Note: the PDK is modified. The flow below ran on IHP SG13G2 with a modified .lib file, in which the cells' delays, pin capacitances and power were randomly rescaled. The results are therefore not those of the original IHP SG13G2. The other PDK files (.lef, .gds, wire RC) are unchanged.

[src/rtl/scoreboard_pkg.sv]
// Shared types and timing constants for the button press interface.
package scoreboard_pkg;

  typedef enum logic [1:0] {
    IDLE,
    PRESS,
    GAP
  } press_state_e;

  localparam int unsigned CLK_HZ             = 100_000_000;
  localparam int unsigned LONG_THRESH_CYCLES = 200_000_000;
  localparam int unsigned CNT_W              = 28;
  localparam int unsigned SHORT_CYCLES_DEF   = 50_000_000;
  localparam int unsigned LONG_CYCLES_DEF    = 250_000_000;
  localparam int unsigned GAP_CYCLES_DEF     = 50_000_000;

  // A zero duration would never reach the expire count, so it is treated as one cycle.
  function automatic int unsigned at_least_one(input int unsigned v);
    return (v == 0) ? 1 : v;
  endfunction

endpackage

[src/rtl/press_pulse_generator_cycle_timer.sv]
// Loadable down-counter; expire_o flags the last cycle of a loaded interval.
module cycle_timer #(
  parameter int unsigned W = 28
) (
  input  logic         clk_i,
  input  logic         rst_ni,
  input  logic         load_i,
  input  logic [W-1:0] load_val_i,
  input  logic         en_i,
  output logic         expire_o
);

  logic [W-1:0] count_q;

  // Counting holds at 1; the owner reloads or stops on expiry.
  always_ff @(posedge clk_i) begin
    if (!rst_ni) begin
      count_q <= '0;
    end else if (load_i) begin
      count_q <= load_val_i;
    end else if (en_i && (count_q > W'(1))) begin
      count_q <= count_q - W'(1);
    end
  end

  assign expire_o = (count_q == W'(1));

endmodule

[src/rtl/press_pulse_generator.sv]
// Turns a short/long press command into a timed button waveform followed by a release gap.
module press_pulse_generator #(
  parameter int unsigned CNT_W        = 28,
  parameter int unsigned SHORT_CYCLES = 50_000_000,
  parameter int unsigned LONG_CYCLES  = 250_000_000,
  parameter int unsigned GAP_CYCLES   = 50_000_000
) (
  input  logic clk_i,
  input  logic rst_ni,
  input  logic cmd_valid_i,
  input  logic cmd_long_i,
  output logic cmd_ready_o,
  input  logic abort_i,
  output logic button_o,
  output logic busy_o,
  output logic done_o,
  output logic aborted_o
);

  import scoreboard_pkg::*;

  localparam logic [CNT_W-1:0] SHORT_LD = CNT_W'(at_least_one(SHORT_CYCLES));
  localparam logic [CNT_W-1:0] LONG_LD  = CNT_W'(at_least_one(LONG_CYCLES));
  localparam logic [CNT_W-1:0] GAP_LD   = CNT_W'(at_least_one(GAP_CYCLES));

  press_state_e     state_q;
  logic             abort_flag_q;
  logic             handshake;
  logic             timer_load;
  logic             timer_en;
  logic             timer_expire;
  logic [CNT_W-1:0] timer_load_val;

  // The command length lives in the timer load; abort wins over natural expiry.
  always_comb begin
    handshake      = (state_q == IDLE) && cmd_valid_i && cmd_ready_o;
    timer_load     = 1'b0;
    timer_load_val = GAP_LD;
    case (state_q)
      IDLE: begin
        timer_load     = handshake;
        timer_load_val = cmd_long_i ? LONG_LD : SHORT_LD;
      end
      PRESS: timer_load = abort_i || timer_expire;
      default: ;
    endcase
    timer_en = (state_q != IDLE);
  end

  cycle_timer #(
    .W(CNT_W)
  ) u_timer (
    .clk_i     (clk_i),
    .rst_ni    (rst_ni),
    .load_i    (timer_load),
    .load_val_i(timer_load_val),
    .en_i      (timer_en),
    .expire_o  (timer_expire)
  );

  always_ff @(posedge clk_i) begin
    if (!rst_ni) begin
      state_q      <= IDLE;
      abort_flag_q <= 1'b0;
      button_o     <= 1'b0;
      busy_o       <= 1'b0;
      done_o       <= 1'b0;
      aborted_o    <= 1'b0;
      cmd_ready_o  <= 1'b0;
    end else begin
      done_o    <= 1'b0;
      aborted_o <= 1'b0;
      case (state_q)
        IDLE: begin
          if (handshake) begin
            state_q      <= PRESS;
            abort_flag_q <= 1'b0;
            button_o     <= 1'b1;
            busy_o       <= 1'b1;
            cmd_ready_o  <= 1'b0;
          end else begin
            cmd_ready_o  <= 1'b1;
          end
        end
        PRESS: begin
          if (abort_i || timer_expire) begin
            state_q  <= GAP;
            button_o <= 1'b0;
            if (abort_i) abort_flag_q <= 1'b1;
          end
        end
        GAP: begin
          if (timer_expire) begin
            state_q     <= IDLE;
            busy_o      <= 1'b0;
            cmd_ready_o <= 1'b1;
            done_o      <= 1'b1;
            aborted_o   <= abort_flag_q;
          end
        end
        default: state_q <= IDLE;
      endcase
    end
  end

endmodule
[config.mk]
export PLATFORM = ihp-sg13g2
export DESIGN_NAME = press_pulse_generator
export DESIGN_NICKNAME = d
export VERILOG_FILES = /design/src/rtl/scoreboard_pkg.sv /design/src/rtl/press_pulse_generator_cycle_timer.sv /design/src/rtl/press_pulse_generator.sv
export SDC_FILE = /design/constraint.sdc
export NUM_CORES = 1
export LEC_CHECK = 0
export BUFFER_PORTS_ARGS = -buffer_cell sg13g2_buf_4
export CAP_MARGIN = 10
export CELL_PAD_IN_SITES_DETAIL_PLACEMENT = 1
export CELL_PAD_IN_SITES_GLOBAL_PLACEMENT = 2
export CORE_MARGIN = 24
export CORE_UTILIZATION = 30
export CTS_CLUSTER_SIZE = 8
export DETAILED_ROUTE_END_ITERATION = 10
export LIB_FILES = /design/modified/sg13g2_stdcell_typ_1p20V_25C.lib
export PLACE_DENSITY_LB_ADDON = 0.1
export SKIP_LAST_GASP = 1
export SYNTH_ARGS = -nofsm -noshare
export SYNTH_HDL_FRONTEND = slang
export SYNTH_SLANG_ARGS = --single-unit
[constraint.sdc]
create_clock -name clk_i -period 1.2 [get_ports clk_i]
set_input_delay 0.12 -clock clk_i [delete_from_list [all_inputs] [get_ports clk_i]]
set_output_delay 0.12 -clock clk_i [all_outputs]
set_load 0.03 [all_outputs]
[ihp-sg13g2_excerpts/config.mk]
# Some lines of ihp-sg13g2/config.mk
# The design's config.mk overrides what is set with ?=.
export DONT_USE_CELLS += \
sg13g2_lgcp_1 \
sg13g2_sighold \
sg13g2_slgcp_1 \
sg13g2_dfrbp_2
export IO_PLACER_V ?= Metal2
export IO_PLACER_H ?= Metal3
export MIN_ROUTING_LAYER    ?= Metal2
export MAX_ROUTING_LAYER    ?= Metal5
[ihp-sg13g2_excerpts/tech.lef]
# Some lines of ihp-sg13g2/lef/sg13g2_tech.lef
LAYER Metal2
  TYPE ROUTING ;
  DIRECTION VERTICAL ;
  PITCH 0.48 ;
  WIDTH 0.20 ;
END Metal2
LAYER Metal3
  TYPE ROUTING ;
  DIRECTION HORIZONTAL ;
  PITCH 0.42 ;
  WIDTH 0.20 ;
END Metal3
LAYER Metal4
  TYPE ROUTING ;
  DIRECTION VERTICAL ;
  PITCH 0.48 ;
  WIDTH 0.20 ;
END Metal4
LAYER Metal5
  TYPE ROUTING ;
  DIRECTION HORIZONTAL ;
  PITCH 0.42 ;
  WIDTH 0.20 ;
END Metal5
# Some lines of ihp-sg13g2/lef/sg13g2_stdcell.lef
SITE CoreSite
  CLASS CORE ;
  SIZE 0.48 BY 3.78 ;
END CoreSite
[ihp-sg13g2_excerpts/setRC.tcl]
# Some lines of ihp-sg13g2/setRC.tcl
# Resistance in kohm and capacitance in pF, per um of wire. Final timing uses extracted values instead.
set_layer_rc -layer Metal2 -resistance 2.53519E-03 -capacitance 1.69121E-04
set_layer_rc -layer Metal3 -resistance 1.54329E-03 -capacitance 1.82832E-04
set_layer_rc -layer Metal4 -resistance 6.31424E-04 -capacitance 1.66454E-04
set_layer_rc -layer Metal5 -resistance 6.84051E-04 -capacitance 8.57431E-05
set_wire_rc -signal -resistance 2.07259E-03 -capacitance 1.73072E-04
set_wire_rc -clock -resistance 2.48603E-03 -capacitance 1.44812E-04
[ihp-sg13g2_excerpts/modified/cells.lib]
/* modified .lib (not the original values) */
/* An excerpt, not the whole library; the values are the modified ones that the flow read. Cells:
   for some kinds of gate, the type with the most instances after synthesis of run 1. It also covers
   part of the worst setup path after layout of run 1. Delay tables are given for some arcs of that
   path, cut to the rows and columns near its slews and loads. Where several tables fit an arc's
   edges, the slowest sets its delay; tables that set no delay on this path are left out. Further
   tables are examples, with their first few index points only. Other cells, attributes and tables
   are omitted. */
/* /design/modified/sg13g2_stdcell_typ_1p20V_25C.lib (modified) */
library (sg13g2_stdcell_typ_1p20V_25C) {
  delay_model : table_lookup;
  capacitive_load_unit (1,pf);
  leakage_power_unit : "1pW";
  time_unit : "1ns";
  voltage_unit : "1V";
  input_threshold_pct_fall : 50;
  input_threshold_pct_rise : 50;
  nom_voltage : 1.2;
  output_threshold_pct_fall : 50;
  output_threshold_pct_rise : 50;
  slew_lower_threshold_pct_fall : 20;
  slew_lower_threshold_pct_rise : 20;
  slew_upper_threshold_pct_fall : 80;
  slew_upper_threshold_pct_rise : 80;
  power_lut_template (POWER_7x7ds1) {
    variable_1 : input_transition_time;
    variable_2 : total_output_net_capacitance;
  }
  lu_table_template (TIMING_DELAY_7x7ds1) {
    variable_1 : input_net_transition;
    variable_2 : total_output_net_capacitance;
  }
  power_lut_template (passive_POWER_7x1ds1) {
    variable_1 : input_transition_time;
  }
  cell (sg13g2_a21oi_1) {
    area : 9.072;
    cell_leakage_power : 146.531;
    pin (Y) {
      direction : "output";
      function : "!((A1*A2)+B1)";
      max_capacitance : 0.3;
      timing () {
        related_pin : "A2";
        timing_sense : negative_unate;
        timing_type : combinational;
        cell_fall (TIMING_DELAY_7x7ds1) {
          index_1 ("0.0186, 0.0966");
          index_2 ("0.001, 0.0234");
          values ( \
            "0.024924, 0.0787985", \
            "0.0413394, 0.100082" \
          );
        }
      }
      internal_power () {
        related_pin : "B1";
        rise_power (POWER_7x7ds1) {
          index_1 ("0.0186, 0.0966, 0.174");
          index_2 ("0.001, 0.0234");
          values ( \
            "0.00205045, 0.00245955", \
            "0.0019961, 0.00223201", \
            "0.0021369, 0.00216202" \
          );
        }
      }
    }
    pin (A1) {
      direction : "input";
      capacitance : 0.00310434;
      rise_capacitance : 0.0030755;
      fall_capacitance : 0.00313318;
    }
    pin (A2) {
      direction : "input";
      capacitance : 0.00314097;
      rise_capacitance : 0.00318869;
      fall_capacitance : 0.00309325;
    }
    pin (B1) {
      direction : "input";
      capacitance : 0.00296464;
      rise_capacitance : 0.00303726;
      fall_capacitance : 0.00289202;
    }
  }
  cell (sg13g2_and2_1) {
    area : 9.072;
    cell_leakage_power : 132.106;
    pin (X) {
      direction : "output";
      function : "(A*B)";
      max_capacitance : 0.3;
      timing () {
        related_pin : "A";
        timing_sense : positive_unate;
        timing_type : combinational;
        cell_rise (TIMING_DELAY_7x7ds1) {
          index_1 ("0.0186, 0.0966, 0.174");
          index_2 ("0.001, 0.0234, 0.039");
          values ( \
            "0.0556899, 0.113469, 0.150179", \
            "0.0827292, 0.141326, 0.177972", \
            "0.100473, 0.159764, 0.1966" \
          );
        }
      }
    }
    pin (A) {
      direction : "input";
      capacitance : 0.0029748;
      rise_capacitance : 0.00297691;
      fall_capacitance : 0.00297267;
    }
    pin (B) {
      direction : "input";
      capacitance : 0.00296726;
      rise_capacitance : 0.00302971;
      fall_capacitance : 0.00290481;
    }
  }
  cell (sg13g2_buf_1) {
    area : 7.2576;
    cell_leakage_power : 111.42;
    pin (X) {
      direction : "output";
      function : "A";
      max_capacitance : 0.3;
      timing () {
        related_pin : "A";
        timing_sense : positive_unate;
        timing_type : combinational;
        cell_rise (TIMING_DELAY_7x7ds1) {
          index_1 ("0.0186, 0.0966");
          index_2 ("0.001, 0.0234");
          values ( \
            "0.0318086, 0.0738016", \
            "0.0531036, 0.0955059" \
          );
        }
      }
    }
    pin (A) {
      direction : "input";
      capacitance : 0.00269343;
      rise_capacitance : 0.00272835;
      fall_capacitance : 0.00265852;
    }
  }
  cell (sg13g2_dfrbpq_1) {
    area : 48.9888;
    cell_leakage_power : 484.99;
    pin (Q) {
      direction : "output";
      function : "IQ";
      max_capacitance : 0.3;
      timing () {
        related_pin : "CLK";
        timing_sense : non_unate;
        timing_type : rising_edge;
        cell_fall (TIMING_DELAY_7x7ds1) {
          index_1 ("0.0186, 0.0966");
          index_2 ("0.0234, 0.039");
          values ( \
            "0.211209, 0.246168", \
            "0.249322, 0.284419" \
          );
        }
      }
    }
    pin (CLK) {
      direction : "input";
      capacitance : 0.00285277;
      rise_capacitance : 0.00305843;
      fall_capacitance : 0.00261283;
      internal_power () {
        rise_power (passive_POWER_7x1ds1) {
          index_1 ("0.0186, 0.0966, 0.174");
          values ( \
            "0.0127038, 0.0122596, 0.0122899" \
          );
        }
      }
    }
    pin (D) {
      direction : "input";
      capacitance : 0.00146221;
      rise_capacitance : 0.00145182;
      fall_capacitance : 0.00147261;
    }
    pin (RESET_B) {
      direction : "input";
      capacitance : 0.00523926;
      rise_capacitance : 0.00524949;
      fall_capacitance : 0.00523073;
    }
    ff (IQ,IQN) {
      clear : "RESET_B'";
      clocked_on : "CLK";
      next_state : "D";
    }
  }
  cell (sg13g2_inv_1) {
    area : 5.4432;
    cell_leakage_power : 49.7725;
    pin (Y) {
      direction : "output";
      function : "!(A)";
      max_capacitance : 0.3;
      timing () {
        related_pin : "A";
        timing_sense : negative_unate;
        timing_type : combinational;
        cell_rise (TIMING_DELAY_7x7ds1) {
          index_1 ("0.0186, 0.0966, 0.174");
          index_2 ("0.001, 0.0234");
          values ( \
            "0.0121332, 0.0500892", \
            "0.0235017, 0.0751536", \
            "0.029181, 0.0950077" \
          );
        }
      }
    }
    pin (A) {
      direction : "input";
      capacitance : 0.00226529;
      rise_capacitance : 0.00230617;
      fall_capacitance : 0.00222441;
    }
  }
  cell (sg13g2_mux2_1) {
    area : 18.144;
    cell_leakage_power : 273.436;
    pin (X) {
      direction : "output";
      function : "(!S*A0)+(S*A1)";
      max_capacitance : 0.3;
      timing () {
        related_pin : "A0";
        timing_sense : positive_unate;
        timing_type : combinational;
        cell_rise (TIMING_DELAY_7x7ds1) {
          index_1 ("0.0186, 0.0966");
          index_2 ("0.001, 0.0234");
          values ( \
            "0.0723191, 0.136964", \
            "0.104828, 0.169777" \
          );
        }
      }
    }
    pin (A0) {
      direction : "input";
      capacitance : 0.00322544;
      rise_capacitance : 0.00327469;
      fall_capacitance : 0.00317617;
    }
    pin (A1) {
      direction : "input";
      capacitance : 0.00334615;
      rise_capacitance : 0.0033952;
      fall_capacitance : 0.00329709;
    }
    pin (S) {
      direction : "input";
      capacitance : 0.00585836;
      rise_capacitance : 0.00591204;
      fall_capacitance : 0.00580467;
    }
  }
  cell (sg13g2_nand4_1) {
    area : 10.8864;
    cell_leakage_power : 119.959;
    pin (Y) {
      direction : "output";
      function : "!(A*B*C*D)";
      max_capacitance : 0.3;
      timing () {
        related_pin : "D";
        timing_sense : negative_unate;
        timing_type : combinational;
        cell_fall (TIMING_DELAY_7x7ds1) {
          index_1 ("0.0966, 0.174, 0.3294");
          index_2 ("0.001, 0.0234");
          values ( \
            "0.101178, 0.269686", \
            "0.117645, 0.291495", \
            "0.141816, 0.329234" \
          );
        }
      }
    }
    pin (A) {
      direction : "input";
      capacitance : 0.00261264;
      rise_capacitance : 0.00264125;
      fall_capacitance : 0.00258402;
    }
    pin (B) {
      direction : "input";
      capacitance : 0.00273941;
      rise_capacitance : 0.00282735;
      fall_capacitance : 0.00265146;
    }
    pin (C) {
      direction : "input";
      capacitance : 0.00275645;
      rise_capacitance : 0.00285596;
      fall_capacitance : 0.00265695;
    }
    pin (D) {
      direction : "input";
      capacitance : 0.0027294;
      rise_capacitance : 0.00284036;
      fall_capacitance : 0.00261845;
    }
  }
  cell (sg13g2_nor2_1) {
    area : 7.2576;
    cell_leakage_power : 96.1913;
    pin (Y) {
      direction : "output";
      function : "!(A+B)";
      max_capacitance : 0.3;
      internal_power () {
        related_pin : "B";
        rise_power (POWER_7x7ds1) {
          index_1 ("0.0186, 0.0966, 0.174");
          index_2 ("0.001, 0.0234, 0.039");
          values ( \
            "0.00139557, 0.0016566, 0.00165816", \
            "0.00134345, 0.00149835, 0.00152054", \
            "0.00143972, 0.00148453, 0.00149642" \
          );
        }
      }
    }
    pin (A) {
      direction : "input";
      capacitance : 0.00322312;
      rise_capacitance : 0.00319291;
      fall_capacitance : 0.00325333;
    }
    pin (B) {
      direction : "input";
      capacitance : 0.0030942;
      rise_capacitance : 0.00317234;
      fall_capacitance : 0.00301606;
    }
  }
  cell (sg13g2_nor4_2) {
    area : 21.7728;
    pin (Y) {
      direction : "output";
      function : "!(A+B+C+D)";
      max_capacitance : 0.6;
      timing () {
        related_pin : "D";
        timing_sense : negative_unate;
        timing_type : combinational;
        cell_rise (TIMING_DELAY_7x7ds1) {
          index_1 ("0.0186, 0.0966");
          index_2 ("0.001, 0.0468");
          values ( \
            "0.0336236, 0.183554", \
            "0.0467301, 0.197387" \
          );
        }
      }
    }
    pin (A) {
      direction : "input";
      capacitance : 0.00610441;
      rise_capacitance : 0.00603389;
      fall_capacitance : 0.00617492;
    }
    pin (B) {
      direction : "input";
      capacitance : 0.00606019;
      rise_capacitance : 0.0060418;
      fall_capacitance : 0.00607857;
    }
    pin (C) {
      direction : "input";
      capacitance : 0.00601238;
      rise_capacitance : 0.00604216;
      fall_capacitance : 0.00598261;
    }
    pin (D) {
      direction : "input";
      capacitance : 0.00586601;
      rise_capacitance : 0.0060618;
      fall_capacitance : 0.00567022;
    }
  }
  cell (sg13g2_o21ai_1) {
    area : 9.072;
    cell_leakage_power : 197.558;
    pin (Y) {
      direction : "output";
      function : "!((A1+A2)*B1)";
      max_capacitance : 0.3;
      timing () {
        related_pin : "A1";
        timing_sense : negative_unate;
        timing_type : combinational;
        cell_rise (TIMING_DELAY_7x7ds1) {
          index_1 ("0.0186, 0.0966, 0.174");
          index_2 ("0.001, 0.0234");
          values ( \
            "0.0574837, 0.192319", \
            "0.0819995, 0.220188", \
            "0.0979402, 0.244038" \
          );
        }
      }
    }
    pin (A1) {
      direction : "input";
      capacitance : 0.00354013;
      rise_capacitance : 0.00363739;
      fall_capacitance : 0.00344287;
    }
    pin (A2) {
      direction : "input";
      capacitance : 0.00350763;
      rise_capacitance : 0.00370392;
      fall_capacitance : 0.00331134;
    }
    pin (B1) {
      direction : "input";
      capacitance : 0.00337011;
      rise_capacitance : 0.0034646;
      fall_capacitance : 0.00327562;
    }
  }
  cell (sg13g2_or3_2) {
    area : 14.5152;
    cell_leakage_power : 172.089;
    pin (X) {
      direction : "output";
      function : "(A+B+C)";
      max_capacitance : 0.6;
    }
    pin (A) {
      direction : "input";
      capacitance : 0.00315454;
      rise_capacitance : 0.00316466;
      fall_capacitance : 0.00314442;
    }
    pin (B) {
      direction : "input";
      capacitance : 0.00307628;
      rise_capacitance : 0.00311872;
      fall_capacitance : 0.00303383;
    }
    pin (C) {
      direction : "input";
      capacitance : 0.00292399;
      rise_capacitance : 0.0030439;
      fall_capacitance : 0.00280407;
    }
  }
  cell (sg13g2_or4_1) {
    area : 14.5152;
    pin (X) {
      direction : "output";
      function : "(A+B+C+D)";
      max_capacitance : 0.3;
      timing () {
        related_pin : "A";
        timing_sense : positive_unate;
        timing_type : combinational;
        cell_fall (TIMING_DELAY_7x7ds1) {
          index_1 ("0.0186, 0.0966");
          index_2 ("0.001, 0.0234, 0.039");
          values ( \
            "0.130427, 0.191304, 0.220048", \
            "0.148757, 0.209619, 0.238867" \
          );
        }
      }
    }
    pin (A) {
      direction : "input";
      capacitance : 0.00315718;
      rise_capacitance : 0.00317324;
      fall_capacitance : 0.00314111;
    }
    pin (B) {
      direction : "input";
      capacitance : 0.00304652;
      rise_capacitance : 0.00308935;
      fall_capacitance : 0.00300371;
    }
    pin (C) {
      direction : "input";
      capacitance : 0.00300656;
      rise_capacitance : 0.00306875;
      fall_capacitance : 0.00294437;
    }
    pin (D) {
      direction : "input";
      capacitance : 0.00290639;
      rise_capacitance : 0.00303362;
      fall_capacitance : 0.00277917;
    }
  }
  cell (sg13g2_tiehi) {
    area : 7.2576;
    cell_leakage_power : 91.7444;
    pin (L_HI) {
      direction : "output";
      function : "1";
    }
  }
  cell (sg13g2_xnor2_1) {
    area : 14.5152;
    cell_leakage_power : 171.395;
    pin (Y) {
      direction : "output";
      function : "!(A^B)";
      max_capacitance : 0.3;
      timing () {
        related_pin : "B";
        timing_sense : positive_unate;
        timing_type : combinational;
        when : "A";
        cell_rise (TIMING_DELAY_7x7ds1) {
          index_1 ("0.0186, 0.0966");
          index_2 ("0.001, 0.0234");
          values ( \
            "0.0660297, 0.130849", \
            "0.0973211, 0.163602" \
          );
        }
      }
    }
    pin (A) {
      direction : "input";
      capacitance : 0.00545314;
      rise_capacitance : 0.00548533;
      fall_capacitance : 0.00542094;
    }
    pin (B) {
      direction : "input";
      capacitance : 0.00493566;
      rise_capacitance : 0.00495632;
      fall_capacitance : 0.004915;
    }
  }
}
The following results are with the modified .lib, not the original.
# Use of the excerpt's cells after synthesis of run 1
# synth_cell_usage
cell,count,total_area_um2
dfrbpq_1,36,1763.6
nor2_1,28,203.2
a21oi_1,27,244.9
xnor2_1,12,174.2
o21ai_1,10,90.7
nand4_1,9,98.0
nor4_2,4,87.1
buf_1,4,29.0
inv_1,4,21.8
and2_1,3,27.2
or3_2,2,29.0
or4_1,2,29.0
mux2_1,1,18.1
tiehi,1,7.3
types not in the excerpt (14),52,531.6
all cells,195,3354.8

# Cell delays on the worst setup path of the routed design of run 1
# Loads are pin plus wire capacitance. Wire resistance can move a delay away from a plain table lookup.
# layout_launch
path_type,register to register
launch_clock_arrival_ns,0.1401
# layout_path_arcs
cell,pins,edge_in_out,input_wire_delay_ns,input_slew_ns,output_load_pF,cell_delay_ns,out_arrival_ns
dfrbpq_1,CLK -> Q,rise -> fall,0.0000,0.0254,0.0285,0.2259,0.3660
or4_1,A -> X,fall -> fall,0.0003,0.0940,0.0227,0.2068,0.5730
nor4_2,D -> Y,fall -> rise,0.0004,0.0750,0.0201,0.1057,0.6791
nand4_1,D -> Y,rise -> fall,0.0002,0.1198,0.0186,0.2396,0.9189
nor2_1,B -> Y,fall -> rise,0.0003,0.2155,0.0066,0.0644,0.9835
xnor2_1,B -> Y,rise -> rise,0.0001,0.0540,0.0051,0.0922,1.0758
a21oi_1,A2 -> Y,rise -> fall,0.0000,0.0736,0.0033,0.0425,1.1183
# layout_path_end
arrival_ns,1.1183
t_required_ns,1.2246
path_slack_ns,0.1062

The following results are with the modified .lib, not the original.
==> reports/results.ini, run 1 <==
[worst_setup_path]
critPathTopFamily = simple AND/OR/NAND/NOR gates
cpMaxStageDelayCell = nand4_1
worstSetupStartpointType = register
worst-path-buf-inv = 0
cp-end-kind = register
cp.required_ns = 1.22
critPathMaxStageDelay_ns = 0.24
crit_type = register to register
crit_arrival_ns = 1.12
path_cells = or4_1 -> nor4_2 -> nand4_1 -> nor2_1 -> xnor2_1 -> a21oi_1
crit_fanout = 6

[power]
leakage_uw = 0.6260
power.density_nw_per_um2 = 818.2
ir_drop_uv = 6592
p_int_uw = 2542
p_switching_uw = 754.9
p_clk_frac = 0.170
p_sw_frac = 0.2289
seqPwrFrac = 0.655
comb_power_share = 0.174

[final_layout]
fin_area_um2 = 4030
synthToLayoutAreaGrowth_pct = 20.12
fin_nets = 272
final_layout_size_suffix_gt1_frac = 0.1190
antenna_cells = 0

[grt]
antenna_found_initial = 0
grt_pass1_vias = 1725
grt_pass1_wl_um = 10190
grt_max_degree = 9
gr-total-overflow = 0
grt_use_total = 0.03881

[timing]
finalSetupTns_ns = 0
rsz0062_at_grt = no
setup_violations = 0
slew_viol_final = 0
whs_ns = 0.1035
fmax_ghz = 0.9143
min_period_ns = 1.094
slew_headroom = 0.9141
worst_slew_pin_slew_ns = 0.2155
hold_viol = 0
drv_fanout = 0
min_period_over_period = 0.9115
clock_skew_ns = 0.002140

[floorplanning]
die_x_um = 153.8
io_pins = 10
tap_cells = 0
die_h_um = 153.8
die-area_um2 = 23640
row_count = 27
initial_core_util = 0.3113
core_area_um2 = 10780

[logic_synthesis]
yosys.area.top_type = dfrbpq_1
synth_area_um2 = 3355
yosys.area.top_type_share = 0.5257
postSynthAreaPerCell_um2 = 17.20
ys_types = 28
synth_flop_cell = dfrbpq_1
synth_cells = 195
yosys_register_bits = 36
synthTopCellsByArea = dfrbpq_1, a21oi_1, nor2_1, xnor2_1, nand4_1
ys_seq_area_frac = 0.5257
synth_warnings = 1

[clock_tree]
cts_tree = done
cts_buffers = 9
clkLatencyLatePin_ns = 0.14
cts_buffer_depth = 2
clkSlewWorstSetupHoldPaths_ns = 0.03
htree_levels = 3
cts_hold_buffers = 0
cts_root_buffer = buf_4
clock_sinks = 36

[placed_design]
io_buffers = 9
place.gp.congestion = 0.4901
dp_hpwl_um = 4957
placed_cell_area_um2 = 3856

[route]
post-route-drc-count = 0
num_vias = 1530
wl_per_cell_um = 23.42
drt_first_pass_iters = 4
drtIter0Drc = 69
vias_per_cell = 5.688
wl_um = 6299
ant_nets = 0

[status]
status = complete, no violations

[hold_path]
min-delay-path-class = input port to register

[job]
maxCapViolations = 0

==> layout make-up <==
| class | count | area (µm²) |
|---|---|---|
| clock buffers | 13 | 166.9 |
| fillers | 784 | 6748 |
| inverters | 4 | 21.77 |
| multi-input cells | 147 | 1506 |
| flip-flops and latches | 36 | 1764 |
| tie cells | 36 | 261.3 |
| repair buffers | 33 | 310.3 |
==> power groups by stage <==
stage	logic, µW	clock network (µW)	registers, µW
detailed placement	579	0	2180
global placement	586	0	2180
CTS	583	591	2160
floorplan	391	0	2160
finish	574	562	2160
global route	657	647	2180
==> final timing paths <==
path	from	end	slack, ns	cells after the start
setup / recovery	u_timer.count_q[1]	u_timer.count_q[25]	0.11	6
hold / removal	abort_i	abort_flag_q	0.10	3
setup reg to reg	u_timer.count_q[1]	u_timer.count_q[25]	0.11	6
hold reg to reg	button_o	button_o	0.27	2
==> worst min-delay path, stage by stage <==
cell and delay (ns):
buf_4 0.04, a22oi_1 0.03, nor2_1 0.02
==> cell usage after synthesis (3+ instances only) <==
cell type	instances
nand2_1	5
inv_1	4
nor2b_1	4
nor4_1	7
a21oi_1	27
dfrbpq_1	36
o21ai_1	10
nor4_2	4
nor3_1	10
nand4_1	9
and2_1	3
xor2_1	5
buf_1	4
nand3_1	6
buf_2	3
xnor2_1	12
nand2b_1	5
nor2_1	28
==> layout by cell type (no fill, tap or decap), drive strengths merged <==
| cell | count |
|---|---|
| buf | 46 |
| dfrbpq | 36 |
| tiehi | 36 |
| nor2 | 28 |
| a21oi | 27 |
| xnor2 | 12 |
| nor4 | 11 |
| nor3 | 10 |
| o21ai | 10 |
| nand4 | 9 |
| nand3 | 6 |
| nand2b | 5 |
| xor2 | 5 |
| nand2 | 5 |
| inv | 4 |
| nor2b | 4 |
| and2 | 3 |
| or3 | 3 |
| or4 | 2 |
| and3 | 2 |
| and4 | 2 |
| a21o | 1 |
| mux2 | 1 |
| a22oi | 1 |
==> flip-flops by register name, summed over array words and instances, names as in the netlist <==
register,cells
state_q,2
u_timer.count_q,28
abort_flag_q,1
done_o,1
aborted_o,1
cmd_ready_o,1
busy_o,1
button_o,1
==> repair_timing <==
item	CTS	global route
setup buffers	0	1
setup endpoints to repair	0	3
resized for setup	0	0
==> stage by stage <==
step                instances  total power (µW)  worst slack, ns    util
floorplan                 230              2555           0.1447       -
global route              269              3479          0.01824  0.3739
CTS                       268              3336          0.04441  0.3732
finish                    269              3297           0.1062  0.3739
detailed placement        255              2756          0.03411  0.3577
global placement          255              2762         0.002926  0.3577
==> per-layer routing <==
layer   part of all wire  wire length, µm  vias up  global-route usage
Metal3              0.48             3010        6             0.06537
Metal1                 -                -      834                   -
Metal5                 0                0        -                   0
Metal4            0.0032               20        0                   0
Metal2              0.52             3268      690             0.09276
==> cells by family after synthesis <==
group	after synthesis	synth area share
buffers and inverters	11	0.02326
and+or+nand+nor	90	0.2628
other	1	0.002163
AOI/OAI and AO/OA	39	0.1071
DFF	36	0.5257
xor gates and xnor gates	17	0.07355
muxes	1	0.005408
Note: power is estimated with default switching activity, not from simulation.
==> run 2, diff against run 1 <==
--- a/config.mk
+++ b/config.mk
@@ -9,12 +9,12 @@
 export CAP_MARGIN = 10
 export CELL_PAD_IN_SITES_DETAIL_PLACEMENT = 1
 export CELL_PAD_IN_SITES_GLOBAL_PLACEMENT = 2
-export CORE_MARGIN = 24
 export CORE_UTILIZATION = 30
 export CTS_CLUSTER_SIZE = 8
 export DETAILED_ROUTE_END_ITERATION = 10
 export LIB_FILES = /design/modified/sg13g2_stdcell_typ_1p20V_25C.lib
 export PLACE_DENSITY_LB_ADDON = 0.1
+export RECOVER_POWER = 50
 export SKIP_LAST_GASP = 1
 export SYNTH_ARGS = -nofsm -noshare
 export SYNTH_HDL_FRONTEND = slang
==> constraint.sdc (replaced) <==
create_clock -name clk_i -period 1.05 [get_ports clk_i]
set_input_delay 0.105 -clock clk_i [delete_from_list [all_inputs] [get_ports clk_i]]
set_output_delay 0.105 -clock clk_i [all_outputs]
set_load 0.03 [all_outputs]
The following results are with the modified .lib, not the original.
==> reports/results.ini, run 2 (synthesis results as in run 1) <==
[timing]
slew_viol_final = 0  ; unchanged
min_period_over_period = 0.9664  ; +0.05491
whs_ns = 0.08695  ; -0.01657 ns
worst_slew_pin_slew_ns = 0.1847  ; -0.03081 ns
rsz0062_at_grt = yes
setup_violations = 0  ; unchanged
slew_headroom = 0.9263  ; +0.01229
fmax_ghz = 0.9855  ; +7.8%
finalSetupTns_ns = 0  ; unchanged
min_period_ns = 1.015  ; -0.07906 ns
hold_viol = 0  ; unchanged
clock_skew_ns = 0.004086  ; +0.001946 ns
drv_fanout = 0  ; unchanged

[hold_path]
min_from = abort_i
min_path_cells = 3  ; unchanged
min-delay-path-class = input port to register
hold_end = abort_flag_q

[grt]
grt_pass1_vias = 1797  ; +4.2%
gr-total-overflow = 0  ; unchanged
grt_max_degree = 9  ; unchanged
grt_pass1_wl_um = 11040  ; +8.3%
antenna_found_initial = 0  ; unchanged
grt_use_total = 0.05051  ; +0.01169

[floorplanning]
core_area_um2 = 10730  ; -0.45%
die_h_um = 140.8  ; -8.5%
initial_core_util = 0.3127  ; +0.001421
io_pins = 10  ; unchanged
die-area_um2 = 19810  ; -16%
die_x_um = 140.8  ; -8.5%
row_count = 27  ; unchanged
tap_cells = 0  ; unchanged

[placed_design]
place_inst = 280  ; +9.8%
dp_hpwl_um = 5304  ; +7.0%
io_buffers = 9  ; unchanged
placed_cell_area_um2 = 4052  ; +5.1%
place.gp.congestion = 0.4776  ; -2.6%

[power]
power.density_nw_per_um2 = 898.4  ; +9.8%
power_uw = 3961  ; +20%
leakage_uw = 0.5821  ; -7.0%
ir_drop_uv = 16880  ; +160%

[route]
wl_per_cell_um = 22.20  ; -5.2%
drt_first_pass_iters = 4  ; unchanged
wl_um = 6861  ; +8.9%
metal3_length_um = 2913  ; -3.2%
vias_per_cell = 5.437  ; -4.4%
ant_nets = 0  ; unchanged
num_vias = 1680  ; +9.8%
metal4WireLength_um = 70  ; +250%
drtIter0Drc = 88  ; +28%
post-route-drc-count = 0  ; unchanged
metal2_length_um = 3877  ; +19%

[final_layout]
stdcell_count = 309  ; +15%
antenna_cells = 0  ; unchanged
mostFrequentLayoutCells = buf_1, tiehi, nor2_1, a21oi_1, dfrbpq_1
layout_commonest_cell = buf_1
final_layout_size_suffix_gt1_frac = 0.1877  ; +0.06874
largest_register_ffs = 28  ; unchanged
fin_area_um2 = 4409  ; +9.4%
reg_top3 = u_timer.count_q (28), state_q (2)
fin_nets = 312  ; +15%
largest-register = u_timer.count_q
synthToLayoutAreaGrowth_pct = 31.42

[worst_setup_path]
r2r_cells = 6  ; unchanged
crit_fanout = 6  ; unchanged
reg2reg_slack_ns = 0.04  ; -0.07 ns
cp.required_ns = 1.08  ; -0.14 ns
critPathMaxStageDelay_ns = 0.19  ; -0.05 ns
crit_type = register to register
path_cells = nor4_2 -> and4_2 -> nand4_1 -> mux2_1 -> a21oi_2 -> nor2_2
worstSetupStartpointType = register
crit_arrival_ns = 1.04  ; -0.08 ns
cpMaxStageDelayCell = dfrbpq_2
reg2reg_to = u_timer.count_q[26]
r2r_start = u_timer.count_q[5]
cp-end-kind = register

[clock_tree]
cts_root_buffer = buf_4
htree_levels = 3  ; unchanged
cts_buffers = 9  ; unchanged
cts_buffer_depth = 2  ; unchanged
cts_tree = done
clock_sinks = 36  ; unchanged
clkSlewWorstSetupHoldPaths_ns = 0.03  ; about the same
clkLatencyLatePin_ns = 0.14  ; about the same
cts_hold_buffers = 0  ; unchanged

[job]
maxCapViolations = 0  ; unchanged

[status]
status = complete, no violations

==> run 2: cell count changes in the layout (fill, tap and decap cells not counted), moves of 2 or more <==
cell / before / now
nor3_1: 10 / 8
nor2_2: 0 / 2
dfrbpq_2: 0 / 11
nor2_1: 28 / 26
buf_2: 7 / 13
dfrbpq_1: 36 / 25
nor4_1: 7 / 5
buf_1: 21 / 56
nor4_2: 4 / 6
buf_4: 18 / 16
nor3_2: 0 / 2
==> run 2: per-layer routing <==
| layer | share of wire | global-route usage |
|---|---|---|
| Metal3 | 0.42 | 0.07651 |
| Metal2 | 0.57 | 0.1320 |
| Metal4 | 0.010 | 0 |
| Metal5 | 0 | 0 |
==> run 2: timing repair <==
item,in CTS,in global routing
resized for setup,2,30
setup buffers,0,16
endpoints found under the setup margin,21,24
pin swaps,0,21
==> run 2: how the worst max path moves through the flow <==
stage	from	endpoint	slack (ns)	depth (start not counted)
floorplan	u_timer.count_q[5]	u_timer.count_q[23]	0.008	6
global placement	u_timer.count_q[10]	u_timer.count_q[4]	-0.01	8
detailed placement	u_timer.count_q[11]	u_timer.count_q[4]	-0.02	8
CTS	u_timer.count_q[2]	u_timer.count_q[22]	0.005	7
global route	u_timer.count_q[10]	u_timer.count_q[23]	-0.02	8
finish	u_timer.count_q[5]	u_timer.count_q[26]	0.04	6
==> run 2: cell type report <==
type | count | area [µm²]
Clock buffer | 13 | 166.9
Sequential cell | 36 | 1784
Fill cell | 774 | 6320
Tie cell | 36 | 261.3
Timing Repair Buffer | 73 | 613.3
Multi-Input combinational cell | 147 | 1562
Inverter | 4 | 21.77
==> run 2: worst max-delay path: cells and delay by family, from the launching register on <==
family / cells / cell delay (ns)
AOI/OAI and AO/OA: 1 / 0.04
DFF: 1 / 0.19
muxes: 1 / 0.18
and+or+nand+nor: 4 / 0.49
==> run 2: through the flow <==
step	setup slack, ns	utilization
floorplan	0.007783	-
global placement	-0.01388	0.3776
detailed placement	-0.01941	0.3776
CTS	0.005289	0.3942
global route	-0.01998	0.4110
finish	0.03530	0.4110
==> run 2: where the power goes <==
part           switching, µW  internal (µW)
sequential              65.8           2390
combinational            522            347
clock                    344            291
total                    932           3030
